===== config.mk =====
export PLATFORM = asap7
export DESIGN_NAME = ifetch_unit_flat
export DESIGN_NICKNAME = d
export VERILOG_FILES = /design/src/rtl/ctrl_encode_def.sv /design/src/rtl/ifetch_unit_if.sv /design/src/rtl/ifetch_unit.sv /design/src/flat_wrapper.sv
export SDC_FILE = /design/constraint.sdc
export NUM_CORES = 1
export LEC_CHECK = 0
export BUFFER_PORTS_ARGS = -buffer_cell BUFx2_ASAP7_75t_R
export CAP_MARGIN = 20
export CORE_ASPECT_RATIO = 0.7
export CORE_MARGIN = 2
export CORE_UTILIZATION = 52
export CORNER = TC
export CTS_BUF_LIST = BUFx16f_ASAP7_75t_R
export DETAILED_ROUTE_END_ITERATION = 7
export HOLD_SLACK_MARGIN = 12.0
export PLACE_DENSITY = 0.84
export SLEW_MARGIN = 5
export SYNTH_ARGS = -nofsm -noshare
export SYNTH_HDL_FRONTEND = slang
export SYNTH_SLANG_ARGS = --single-unit

===== constraint.sdc =====
# times in ps, capacitances in fF
create_clock -name clk -period 322 [get_ports clk]
set_clock_uncertainty 5 [all_clocks]
set_input_delay 32.2 -clock clk [delete_from_list [all_inputs] [get_ports clk]]
set_output_delay 32.2 -clock clk [all_outputs]
set_load 1 [all_outputs]

===== src/rtl/ctrl_encode_def.sv =====
// Shared encodings for the tiny-CPU control path: fetch FSM states and the
// default reset PC.
package ctrl_encode_def;

  typedef enum logic {
    IF_REQ  = 1'b0,
    IF_WAIT = 1'b1
  } if_state_e;

  localparam logic [31:0] DEFAULT_RESET_PC = 32'h0000_3000;

endpackage


===== src/rtl/ifetch_unit_if.sv =====
// Instruction-memory request/response channel plus the fetch-to-decode
// output channel of the fetch unit.
interface ifetch_unit_if;
  logic        imem_req_valid;
  logic        imem_req_ready;
  logic [31:0] imem_addr;
  logic        imem_rsp_valid;
  logic [31:0] imem_rsp_data;
  logic        if_valid;
  logic        if_ready;
  logic [31:0] if_pc;
  logic [31:0] if_instr;

  modport master (
    output imem_req_valid, imem_addr, if_valid, if_pc, if_instr,
    input  imem_req_ready, imem_rsp_valid, imem_rsp_data, if_ready
  );

  modport slave (
    input  imem_req_valid, imem_addr, if_valid, if_pc, if_instr,
    output imem_req_ready, imem_rsp_valid, imem_rsp_data, if_ready
  );
endinterface


===== src/rtl/ifetch_unit.sv =====
// Fetch front end: one outstanding imem read, one-entry output register to
// decode, redirects squash in-flight or buffered wrong-path fetches.
module ifetch_unit
  import ctrl_encode_def::*;
#(
  parameter logic [31:0] RESET_PC = DEFAULT_RESET_PC
) (
  input  logic          clk,
  input  logic          rstn,
  input  logic          redirect,
  input  logic [31:0]   redirect_pc,
  ifetch_unit_if.master bus,
  output logic [31:0]   pc_o
);

  if_state_e   state_q, state_d;
  logic [31:0] pc_q, pc_d;
  logic        drop_q, drop_d;
  logic        if_valid_q, if_valid_d;
  logic [31:0] if_pc_q, if_pc_d;
  logic [31:0] if_instr_q, if_instr_d;
  logic        req_valid;
  logic        slot_free;

  always_comb begin
    state_d    = state_q;
    pc_d       = pc_q;
    drop_d     = drop_q;
    if_valid_d = if_valid_q;
    if_pc_d    = if_pc_q;
    if_instr_d = if_instr_q;
    req_valid  = 1'b0;
    slot_free  = !if_valid_q || bus.if_ready;

    case (state_q)
      IF_REQ: begin
        // rstn gate keeps the request low while reset is held
        req_valid = rstn && slot_free && !redirect;
        if (if_valid_q && bus.if_ready) begin
          if_valid_d = 1'b0;
        end
        if (req_valid && bus.imem_req_ready) begin
          state_d = IF_WAIT;
          drop_d  = 1'b0;
        end
      end
      IF_WAIT: begin
        if (bus.imem_rsp_valid) begin
          state_d = IF_REQ;
          drop_d  = 1'b0;
          if (!drop_q) begin
            if_valid_d = 1'b1;
            if_pc_d    = pc_q;
            if_instr_d = bus.imem_rsp_data;
            pc_d       = pc_q + 32'd4;
          end
        end
      end
      default: state_d = IF_REQ;
    endcase

    // Redirect overrides everything; a response still owed becomes stale.
    if (redirect) begin
      pc_d       = redirect_pc & 32'hFFFF_FFFC;
      if_valid_d = 1'b0;
      if_pc_d    = if_pc_q;
      if_instr_d = if_instr_q;
      if (state_q == IF_WAIT && !bus.imem_rsp_valid) begin
        drop_d = 1'b1;
      end
    end
  end

  always_ff @(posedge clk or negedge rstn) begin
    if (!rstn) begin
      state_q    <= IF_REQ;
      pc_q       <= RESET_PC;
      drop_q     <= 1'b0;
      if_valid_q <= 1'b0;
      if_pc_q    <= 32'h0;
      if_instr_q <= 32'h0;
    end else begin
      state_q    <= state_d;
      pc_q       <= pc_d;
      drop_q     <= drop_d;
      if_valid_q <= if_valid_d;
      if_pc_q    <= if_pc_d;
      if_instr_q <= if_instr_d;
    end
  end

  assign bus.imem_req_valid = req_valid;
  assign bus.imem_addr      = pc_q;
  assign bus.if_valid       = if_valid_q;
  assign bus.if_pc          = if_pc_q;
  assign bus.if_instr       = if_instr_q;
  assign pc_o               = pc_q;

endmodule


===== src/flat_wrapper.sv =====
// flat-port wrapper written by rule: the top's interface ports become plain ports
module ifetch_unit_flat import ctrl_encode_def::*;
#(
  parameter logic [31:0] RESET_PC = DEFAULT_RESET_PC
)
  (clk, rstn, redirect, redirect_pc, pc_o, bus_imem_req_valid, bus_imem_addr, bus_if_valid, bus_if_pc, bus_if_instr, bus_imem_req_ready, bus_imem_rsp_valid, bus_imem_rsp_data, bus_if_ready);
  ifetch_unit_if bus_i ();
  input  logic clk;
  input  logic rstn;
  input  logic redirect;
  input  logic [31:0] redirect_pc;
  output logic [31:0] pc_o;
  output wire logic [$bits(bus_i.imem_req_valid)-1:0] bus_imem_req_valid;
  output wire logic [$bits(bus_i.imem_addr)-1:0] bus_imem_addr;
  output wire logic [$bits(bus_i.if_valid)-1:0] bus_if_valid;
  output wire logic [$bits(bus_i.if_pc)-1:0] bus_if_pc;
  output wire logic [$bits(bus_i.if_instr)-1:0] bus_if_instr;
  input wire logic [$bits(bus_i.imem_req_ready)-1:0] bus_imem_req_ready;
  input wire logic [$bits(bus_i.imem_rsp_valid)-1:0] bus_imem_rsp_valid;
  input wire logic [$bits(bus_i.imem_rsp_data)-1:0] bus_imem_rsp_data;
  input wire logic [$bits(bus_i.if_ready)-1:0] bus_if_ready;
  assign bus_imem_req_valid = bus_i.imem_req_valid;
  assign bus_imem_addr = bus_i.imem_addr;
  assign bus_if_valid = bus_i.if_valid;
  assign bus_if_pc = bus_i.if_pc;
  assign bus_if_instr = bus_i.if_instr;
  assign bus_i.imem_req_ready = bus_imem_req_ready;
  assign bus_i.imem_rsp_valid = bus_imem_rsp_valid;
  assign bus_i.imem_rsp_data = bus_imem_rsp_data;
  assign bus_i.if_ready = bus_if_ready;
  ifetch_unit #(.RESET_PC(RESET_PC)) u_core (.clk(clk), .rstn(rstn), .redirect(redirect), .redirect_pc(redirect_pc), .bus(bus_i), .pc_o(pc_o));
endmodule

==> results.json, run 1 <==
{
  "outcome": "finished, final reports clean",
  "die-area_um2": 253,
  "hold_viol": 0,
  "required_ps": 358,
  "cts_made_buffers": 9,
  "ys_types": 34,
  "layout-drive-gt1-share_pct": 45.1,
  "hold_path_class": "in -> async",
  "max_stage_delay_ps": 72,
  "antenna_left": 0,
  "tns_ps": 0,
  "dp_hpwl_um": 1510,
  "clockBufferDepth": 2,
  "worstPathMaxFanout": 6,
  "report.final.setup_viol": 0,
  "ys_warn_count": 1,
  "post-place-cells": 863,
  "drtPass1Iterations": 3,
  "yosysTopAreaCellShare_pct": 49.2,
  "grt_start_max_net_pins": 96,
  "instances_no_fill": 925,
  "synthesis.area_um2": 73.1,
  "cts-root-buf": "BUFx16f",
  "synth.area.top_cells": "DFFASRHQNx1, AO21x1, AND2x2, INVx1, BUFx2",
  "syn_area_per_cell_um2": 0.135,
  "vias": 6013,
  "drt-initial-drc-count": 124,
  "startpoint": "u_core.bus.imem_addr[7]",
  "fp.coreArea_um2": 137,
  "yosys_register_bits": 95,
  "row_count": 36,
  "min_period_over_period_pct": 96.9,
  "cp-start-kind": "register",
  "ctsHtreeMaxLevel": 3,
  "syn2layout_area_growth_pct": 35.1,
  "cts_tree": "built",
  "reg2reg_slack_ps": 10,
  "routed_wl_um": 1980,
  "cts_setup_buffers": 0,
  "end_kind": "register",
  "place.gp.congestion": 0.582,
  "io_buffers": 191,
  "layout.nets": 918,
  "crit_arrival_ps": 348,
  "rsz0062_at_grt": "no",
  "synth-seq-area-share_pct": 49.2,
  "fin_hold_ws_ps": 9.53,
  "cp_slowest_cell": "DFFASRHQNx1",
  "irDropWorstVdd_v": 0.00550,
  "viasPerCell": 6.50,
  "synth_async_sr_flop_share_pct": 100,
  "grt-ovfl-total": 0,
  "synth_cells": 540,
  "start_util_pct": 53.4,
  "tightest_slew_ps": 193,
  "track_usage_pct": 9.20,
  "cap_violations": 0,
  "drv_slew": 0,
  "ys_dominant_reg_cell": "DFFASRHQNx1",
  "insertion_delay_ps": 48,
  "max_slew_margin_pct": 39.6,
  "avgRoutedWirePerCell_um": 2.14,
  "max_freq_ghz": 3.20,
  "fp.dieW_um": 18.2,
  "ios": 200,
  "drc": 0,
  "cts_sinks": 95,
  "die_y_um": 13.9,
  "synth_top_cell_by_area": "DFFASRHQNx1",
  "grt_first_pass_wirelength_um": 2990,
  "min_period_ps": 312,
  "grt_pass1_vias": 5533,
  "insertedDiodeCount": 0,
  "cts.clk_slew.worst_paths_ps": 13,
  "path_cells": "OR3x4 -> OR4x1 -> OR5x1 -> OA211x2 -> AO21x2",
  "p_leak_nw": 68.5,
  "worst-setup-path-type": "reg -> reg",
  "powerDensity_mw_per_mm2": 14100,
  "r2r_start": "u_core.bus.imem_addr[7]"
}
==> registers in the layout, indices dropped and copies added, names as in the netlist <==
name and flops:
u_core.drop_q 1, u_core.state_q 1, u_core.bus.imem_addr 30, u_core.bus.if_pc 30, u_core.bus.if_valid 1, u_core.bus.if_instr 32
==> area by class of cell <==
class | count | area, um^2
Clock buffer | 9 | 2.89
Clock inverter | 7 | 1.60
Multi-Input combinational cell | 282 | 28.0
Tap cell | 72 | 2.10
Inverter | 100 | 4.37
Sequential cell | 95 | 36.0
Fill cell | 679 | 38.2
Tie cell | 101 | 4.42
Timing Repair Buffer | 259 | 19.4
==> where the power goes <==
part,switching (W),internal [W]
combinational,0.000213,0.000290
sequential,0.0000618,0.000464
clock,0.000159,0.000207
total,0.000434,0.000961
==> layer usage <==
metal  wire, um  track usage (%)
M6            0                0
M7            0                0
M3          909             17.3
M2          670             20.6
M4          265             3.80
M5          130             3.67
==> metrics by stage <==
step | total power (W) | worst slack [ps] | cell area, um^2 | util [%]
finish | 0.00140 | 9.92 | 98.8 | 72.1
global placement | 0.00102 | 14.6 | 91.0 | 66.4
floorplan | 0.000843 | 19.0 | 77.5 | -
detailed placement | 0.00103 | 11.2 | 91.0 | 66.4
global route | 0.00144 | 4.89 | 98.8 | 72.1
CTS | 0.00140 | 6.02 | 98.8 | 72.1
==> synth_stat cells, types with 8 or more instances <==
cell type and count:
AND2x2 50, AO21x1 57, BUFx2 57, DFFASRHQNx1 95
INVx1 100, NAND2x1 35, NOR2x1 9, OA21x2 35
OR2x2 8, OR3x1 11, OR4x1 20, OR5x1 8
XNOR2x2 8
==> cell usage in the layout, fill, tap and decap left out, types with 2 or more instances in the layout <==
cell,netlist,final
AND2x2,50,50
AND3x1,6,6
AND4x1,2,2
AND5x1,3,3
AO21x1,57,57
AO22x1,5,5
AOI211x1,2,2
AOI21x1,2,2
BUFx16f,0,9
BUFx2,57,236
BUFx3,1,20
BUFx6f,2,3
CKINVDCx5p33,0,2
CKINVDCx6p67,0,2
DFFASRHQNx1,95,95
INVx1,100,100
INVx5,0,2
NAND2x1,35,35
NOR2x1,9,9
NOR3x1,2,2
OA211x2,3,3
OA21x2,35,35
OAI21x1,4,4
OR2x2,8,8
OR3x1,11,10
OR4x1,20,20
OR5x1,8,8
TIEHIx1,1,95
TIELOx1,1,6
XNOR2x1,6,6
XNOR2x2,8,8
==> worst max-delay path: cells and delay by family (launching register included) <==
family,cells,cell delay (ps)
DFF,1,72
and+or+nand+nor,3,161
AOI/OAI and AO/OA,2,65
==> logic make-up after synthesis <==
group,count (synthesis),synth area share [%]
AND/OR/NAND/NOR,157,20.0
flip-flops,95,49.2
buffers and inverters,161,12.3
other,2,0.120
XOR/XNOR,14,3.19
AO/OA/AOI/OAI,111,15.1
==> what timing repair did <==
action	CTS	global route
endpoints found under the setup margin	0	3
endpoints found under the hold margin	46	0
hold buffers	46	0
gates resized for setup	0	1
==> final timing paths <==
check,end,cells past startpoint
worst max-delay path,u_core.bus.imem_addr[22],5
worst min-delay path,u_core.bus.if_pc[8],2
worst max register to register,u_core.bus.imem_addr[22],5
worst min register to register,u_core.bus.if_pc[27],2
max in group asynchronous,u_core.bus.imem_addr[12],2
min in group clk,u_core.bus.imem_addr[2],3
Note: power is estimated with default switching activity, not from simulation.
==> inputs of run 2 (changes only) <==
--- a/config.mk
+++ b/config.mk
@@ -9,12 +9,12 @@
 export CAP_MARGIN = 20
 export CORE_ASPECT_RATIO = 0.7
 export CORE_MARGIN = 2
-export CORE_UTILIZATION = 52
+export CORE_UTILIZATION = 41
 export CORNER = TC
 export CTS_BUF_LIST = BUFx16f_ASAP7_75t_R
 export DETAILED_ROUTE_END_ITERATION = 7
 export HOLD_SLACK_MARGIN = 12.0
-export PLACE_DENSITY = 0.84
+export PLACE_DENSITY = 0.69
 export SLEW_MARGIN = 5
 export SYNTH_ARGS = -nofsm -noshare
 export SYNTH_HDL_FRONTEND = slang
==> run 2 against run 1 <==
  * Global-route usage down 1.3 points
  * Via count down 1.3%
  * Clock power down 5%
  * Non-clock buffer count up 7
  * Power down 1.3%
  * First-iteration DRC count up 5.6%
==> results.json, run 2 (synthesis gave the netlist of run 1 again) <==
{
  "outcome": "finished, final reports clean",
  "io_buffers": 191,
  "max_freq_ghz": 3.20,
  "row_count": 40,
  "insertedDiodeCount": 0,
  "track_usage_pct": 7.87,
  "fill_cells": 926,
  "reg2reg_depth": 5,
  "drt-initial-drc-count": 131,
  "layout.nets": 925,
  "cap_violations": 0,
  "die-area_um2": 303,
  "clockBufferDepth": 2,
  "drc": 0,
  "ctsHtreeMaxLevel": 3,
  "end_kind": "register",
  "report.final.setup_viol": 0,
  "min_period_ps": 312,
  "vias": 5937,
  "grt_first_pass_wirelength_um": 3090,
  "final_common_cell": "BUFx2",
  "min_from": "redirect_pc[27]",
  "worstHoldEndpoint": "u_core.bus.imem_addr[27]",
  "worstPathMaxFanout": 10,
  "final_cell_mix": "BUFx2, INVx1, DFFASRHQNx1, TIEHIx1, AO21x1",
  "grt-ovfl-total": 0,
  "cts.clk_slew.worst_paths_ps": 15,
  "start_util_pct": 42.7,
  "cts_tree": "built",
  "p_leak_nw": 68.8,
  "fin_hold_ws_ps": 13.7,
  "hold_viol": 0,
  "fp.dieW_um": 20.0,
  "grt_start_max_net_pins": 47,
  "fp.coreArea_um2": 171,
  "tns_ps": 0,
  "grt_pass1_vias": 5712,
  "place.gp.congestion": 0.568,
  "crit_arrival_ps": 336,
  "dp_hpwl_um": 1560,
  "holdPathStages": 3,
  "tightest_slew_ps": 135,
  "cts_made_buffers": 9,
  "ios": 200,
  "largest_reg_flops": 32,
  "viasPerCell": 6.32,
  "p_total_w": 0.00138,
  "post-place-cells": 874,
  "reg2reg_slack_ps": 10,
  "cts_sinks": 95,
  "syn2layout_area_growth_pct": 35.0,
  "max_slew_margin_pct": 57.8,
  "worst-setup-path-type": "reg -> reg",
  "antenna_left": 0,
  "die_y_um": 15.2,
  "irDropWorstVdd_v": 0.00703,
  "post-route-util_pct": 57.6,
  "cp-start-kind": "register",
  "drtPass1Iterations": 4,
  "hold_path_class": "in -> reg",
  "required_ps": 346,
  "powerDensity_mw_per_mm2": 13900,
  "min_period_over_period_pct": 96.9,
  "cts-root-buf": "BUFx16f",
  "drv_slew": 0,
  "layout-drive-gt1-share_pct": 45.3,
  "instances_no_fill": 940,
  "r2r_start": "u_core.bus.imem_addr[3]",
  "avgRoutedWirePerCell_um": 2.12,
  "routed_wl_um": 2000,
  "rsz0062_at_grt": "no",
  "reg2reg_to": "u_core.bus.imem_addr[24]",
  "insertion_delay_ps": 49
}
run 2: cell count changes in the layout (fill, tap and decap cells not counted), moves of 2 or more:
cell and delta:
BUFx2 +4, BUFx3 +4, CKINVDCx6p67 -2, INVx3 +2
run 2: how the worst max path moves through the flow:
stage	endpoint	startpoint	cells past startpoint	slack [ps]
finish	u_core.bus.imem_addr[24]	u_core.bus.imem_addr[3]	5	10
global route	u_core.bus.imem_addr[28]	u_core.bus.imem_addr[3]	5	2
CTS	u_core.bus.imem_addr[24]	u_core.bus.imem_addr[3]	5	12
detailed placement	u_core.bus.imem_addr[28]	u_core.bus.imem_addr[3]	5	15
global placement	u_core.bus.imem_addr[28]	u_core.bus.imem_addr[8]	5	19
floorplan	u_core.bus.imem_addr[22]	u_core.bus.imem_addr[6]	5	19
run 2: through the flow:
step / setup slack (ps) / cell area, um^2
finish: 9.87 / 98.7
global route: 1.78 / 98.7
CTS: 11.9 / 98.7
detailed placement: 14.9 / 91.4
global placement: 18.8 / 91.4
floorplan: 19.0 / 77.5
run 2: routing by layer:
metal,track usage [%],routed length (um),vias up
M1,-,-,2203
M2,17.5,759,3143
M3,14.3,848,453
M4,3.44,233,138
M5,3.64,155,0
M6,0,0,0
M7,0,0,-
run 2: power breakdown:
group / switching [W] / total, W / internal [W]
clock: 0.000146 / 0.000348 / 0.000202
combinational: 0.000213 / 0.000504 / 0.000291
sequential: 0.0000601 / 0.000524 / 0.000464
total: 0.000420 / 0.00138 / 0.000957
run 2: what timing repair did:
action / in CTS / in global routing
endpoints found under the setup margin: 0 / 0
gates resized for setup: 0 / 0
hold buffers: 50 / 0
setup buffers: 0 / 0
hold endpoints to repair: 66 / 0
run 2: final cells by class:
| type | count | area (um^2) | share of cell area [%] |
|---|---|---|---|
| sequential | 95 | 36.0 | 36.5 |
| multi-input combinational | 282 | 28.0 | 28.4 |
| timing repair buffer | 266 | 19.9 | 20.1 |
| tie | 101 | 4.42 | 4.47 |
| inverter | 100 | 4.37 | 4.43 |
| clock buffer | 9 | 2.89 | 2.92 |
| tap | 80 | 2.33 | 2.36 |
| clock inverter | 7 | 0.787 | 0.798 |
run 2: worst max-delay path, cell delays in order, from the launching register on:
cell	delay, ps
DFFASRHQNx1	65
OR4x1	58
OR3x1	61
OR4x1	60
OAI21x1	19
AO31x2	22
==> inputs of run 3 (changes only) <==
--- a/config.mk
+++ b/config.mk
@@ -14,7 +14,8 @@
 export CTS_BUF_LIST = BUFx16f_ASAP7_75t_R
 export DETAILED_ROUTE_END_ITERATION = 7
 export HOLD_SLACK_MARGIN = 12.0
-export PLACE_DENSITY = 0.69
+export PLACE_DENSITY = 0.72
+export RECOVER_POWER = 50
 export SLEW_MARGIN = 5
 export SYNTH_ARGS = -nofsm -noshare
 export SYNTH_HDL_FRONTEND = slang
==> constraint.sdc (replaced) <==
# times in ps, capacitances in fF
create_clock -name clk -period 268 [get_ports clk]
set_clock_uncertainty 5 [all_clocks]
set_input_delay 26.8 -clock clk [delete_from_list [all_inputs] [get_ports clk]]
set_output_delay 26.8 -clock clk [all_outputs]
set_load 1 [all_outputs]
==> run 3 against run 2 <==
  * The flow now finishes with violations (slew limit, setup timing)
  * Combinational power up 28%
  * Fmax grew 5.9%
  * Routed wire length up 7.9%
  * Worst setup slack got worse by 37 ps
  * Sequential power grew 20%
  * Die area unchanged
  * Clock power rose by 18%
  * Sequential share of layout area fell by 2.9 points
  * Largest cell class unchanged
==> results.json, run 3 (synthesis gave the netlist of run 1 again) <==
{
  "tightest_slew_ps": 351,
  "multi_input_area_um2": 28.2,
  "cts_made_buffers": 9,
  "p_sw_share_pct": 30.3,
  "min_period_ps": 295,
  "max_slew_margin_pct": -9.61,
  "vias": 6484,
  "irDropWorstVdd_v": 0.00989,
  "crit_arrival_ps": 320,
  "p_leak_nw": 81.7,
  "register_area_um2": 36.0,
  "max_freq_ghz": 3.39,
  "outcome": "complete, but fails checks",
  "pwr-share-clk_pct": 24.3,
  "post_dp_cell_area_um2": 94.9,
  "rsz0062_at_grt": "yes",
  "netSwitchingPower_w": 0.000510,
  "grt-ovfl-total": 0,
  "end_kind": "register",
  "io_buffers": 191,
  "cts_sinks": 95,
  "insertion_delay_ps": 50,
  "fp.coreArea_um2": 171,
  "layout-drive-gt1-share_pct": 51.6,
  "final_cell_mix": "BUFx2, INVx1, DFFASRHQNx1, TIEHIx1, BUFx3",
  "viasPerCell": 6.22,
  "grt_first_pass_wirelength_um": 3210,
  "drt-initial-drc-count": 230,
  "combPwrFrac_pct": 38.4,
  "track_usage_pct": 8.30,
  "syn2layout_area_growth_pct": 46.7,
  "layout.nets": 1027,
  "drtPass1Iterations": 4,
  "cts.clk_slew.worst_paths_ps": 14,
  "grt_pass1_vias": 5804,
  "report.final.setup_viol": 22,
  "final_area_um2": 107,
  "die-area_um2": 303,
  "powerDensity_mw_per_mm2": 15700,
  "fin_ws_ps": -26.8,
  "fin_hold_ws_ps": 12.6,
  "insertedDiodeCount": 0,
  "drv_slew": 78,
  "violations": "slew limit, setup timing",
  "hold_path_class": "in -> reg",
  "ctsHtreeMaxLevel": 3,
  "cts-root-buf": "BUFx16f",
  "ios": 200,
  "start_util_pct": 42.7,
  "power.share.sequential_pct": 37.4,
  "final_common_cell": "BUFx2",
  "antenna_left": 0,
  "avgRoutedWirePerCell_um": 2.07,
  "hold_viol": 0,
  "cts_tree": "built",
  "drc": 0,
  "row_count": 40,
  "required_ps": 293,
  "largest_reg_flops": 32,
  "fp.dieW_um": 20.0,
  "grt_start_max_net_pins": 78,
  "fill_cells": 935,
  "worst-setup-path-type": "reg -> reg",
  "worstPathMaxFanout": 6,
  "p_int_w": 0.00118,
  "cap_violations": 0,
  "cp-start-kind": "register",
  "place.gp.congestion": 0.568,
  "routed_wl_um": 2150,
  "clockBufferDepth": 2,
  "die_y_um": 15.2,
  "dp_hpwl_um": 1630,
  "min_period_over_period_pct": 110
}
run 3: cell count changes in the layout (fill, tap and decap cells not counted), moves of 3 or more:
cell / previous run / this run
BUFx12f: 0 / 3
INVx2: 1 / 4
BUFx2: 240 / 297
OR3x2: 0 / 3
BUFx3: 24 / 62
BUFx6f: 2 / 5
run 3: timing repair:
| item | CTS | global route |
|---|---|---|
| cloned | 1 | 0 |
| setup endpoints to repair | 22 | 69 |
| resized for setup | 4 | 9 |
| setup buffers | 4 | 5 |
| hold buffers | 101 | 4 |
| pin swaps | 24 | 9 |
| endpoints found under the hold margin | 80 | 4 |
run 3: worst max-delay path: stages (launching register included):
cell	delay (ps)
DFFASRHQNx1	59
OR4x1	52
BUFx3	26
OR3x2	40
OR5x1	43
XNOR2x2	30
AO21x1	19
run 3: path summary, 6_finish.rpt:
check | slack [ps] | startpoint | endpoint | cells after the start
worst min register to register | 66 | u_core.bus.if_pc[5] | u_core.bus.if_pc[5] | 2
min in group asynchronous | 20 | rstn | u_core.bus.if_pc[7] | 3
max in group asynchronous | 33 | rstn | u_core.bus.imem_addr[12] | 3
worst min-delay path | 13 | redirect_pc[4] | u_core.bus.imem_addr[4] | 3
worst max-delay path | -27 | u_core.bus.imem_addr[5] | u_core.bus.imem_addr[27] | 6
worst max register to register | -27 | u_core.bus.imem_addr[5] | u_core.bus.imem_addr[27] | 6
run 3: routing by layer:
| metal | part of all wire, % | vias up | routed length (um) | GRT usage (%) |
|---|---|---|---|---|
| M1 | - | 2410 | - | - |
| M2 | 37 | 3405 | 799 | 18.9 |
| M3 | 43 | 542 | 916 | 14.6 |
| M4 | 13 | 127 | 286 | 3.87 |
| M5 | 6.9 | 0 | 149 | 3.57 |
| M6 | 0 | 0 | 0 | 0 |
| M7 | 0 | - | 0 | 0 |
run 3: area by class of cell:
cell class / count / area share [%]
tie: 101 / 4.12
inverter: 100 / 4.09
multi-input combinational: 283 / 26.3
clock buffer: 9 / 2.69
sequential: 95 / 33.6
clock inverter: 7 / 0.448
timing repair buffer: 367 / 26.6
tap: 80 / 2.17
run 3: through the flow:
stage / instances / TNS, ps / setup WS [ps] / utilization (%) / power, W
floorplan: 639 / -359 / -34.5 / - / 0.00101
global placement: 911 / -299 / -26.7 / 55.4 / 0.00125
detailed placement: 911 / -350 / -31.2 / 55.4 / 0.00125
CTS: 1033 / -331 / -31.3 / 61.9 / 0.00169
global route: 1042 / -468 / -32.7 / 62.6 / 0.00175
finish: 1042 / -329 / -26.8 / 62.6 / 0.00169
run 3: power by group through the flow:
stage	clock network [W]	logic, W	registers, W
global route	0.000426	0.000686	0.000637
finish	0.000409	0.000647	0.000630
floorplan	0	0.000382	0.000632
CTS	0.000414	0.000648	0.000630
global placement	0	0.000613	0.000634
detailed placement	0	0.000619	0.000634
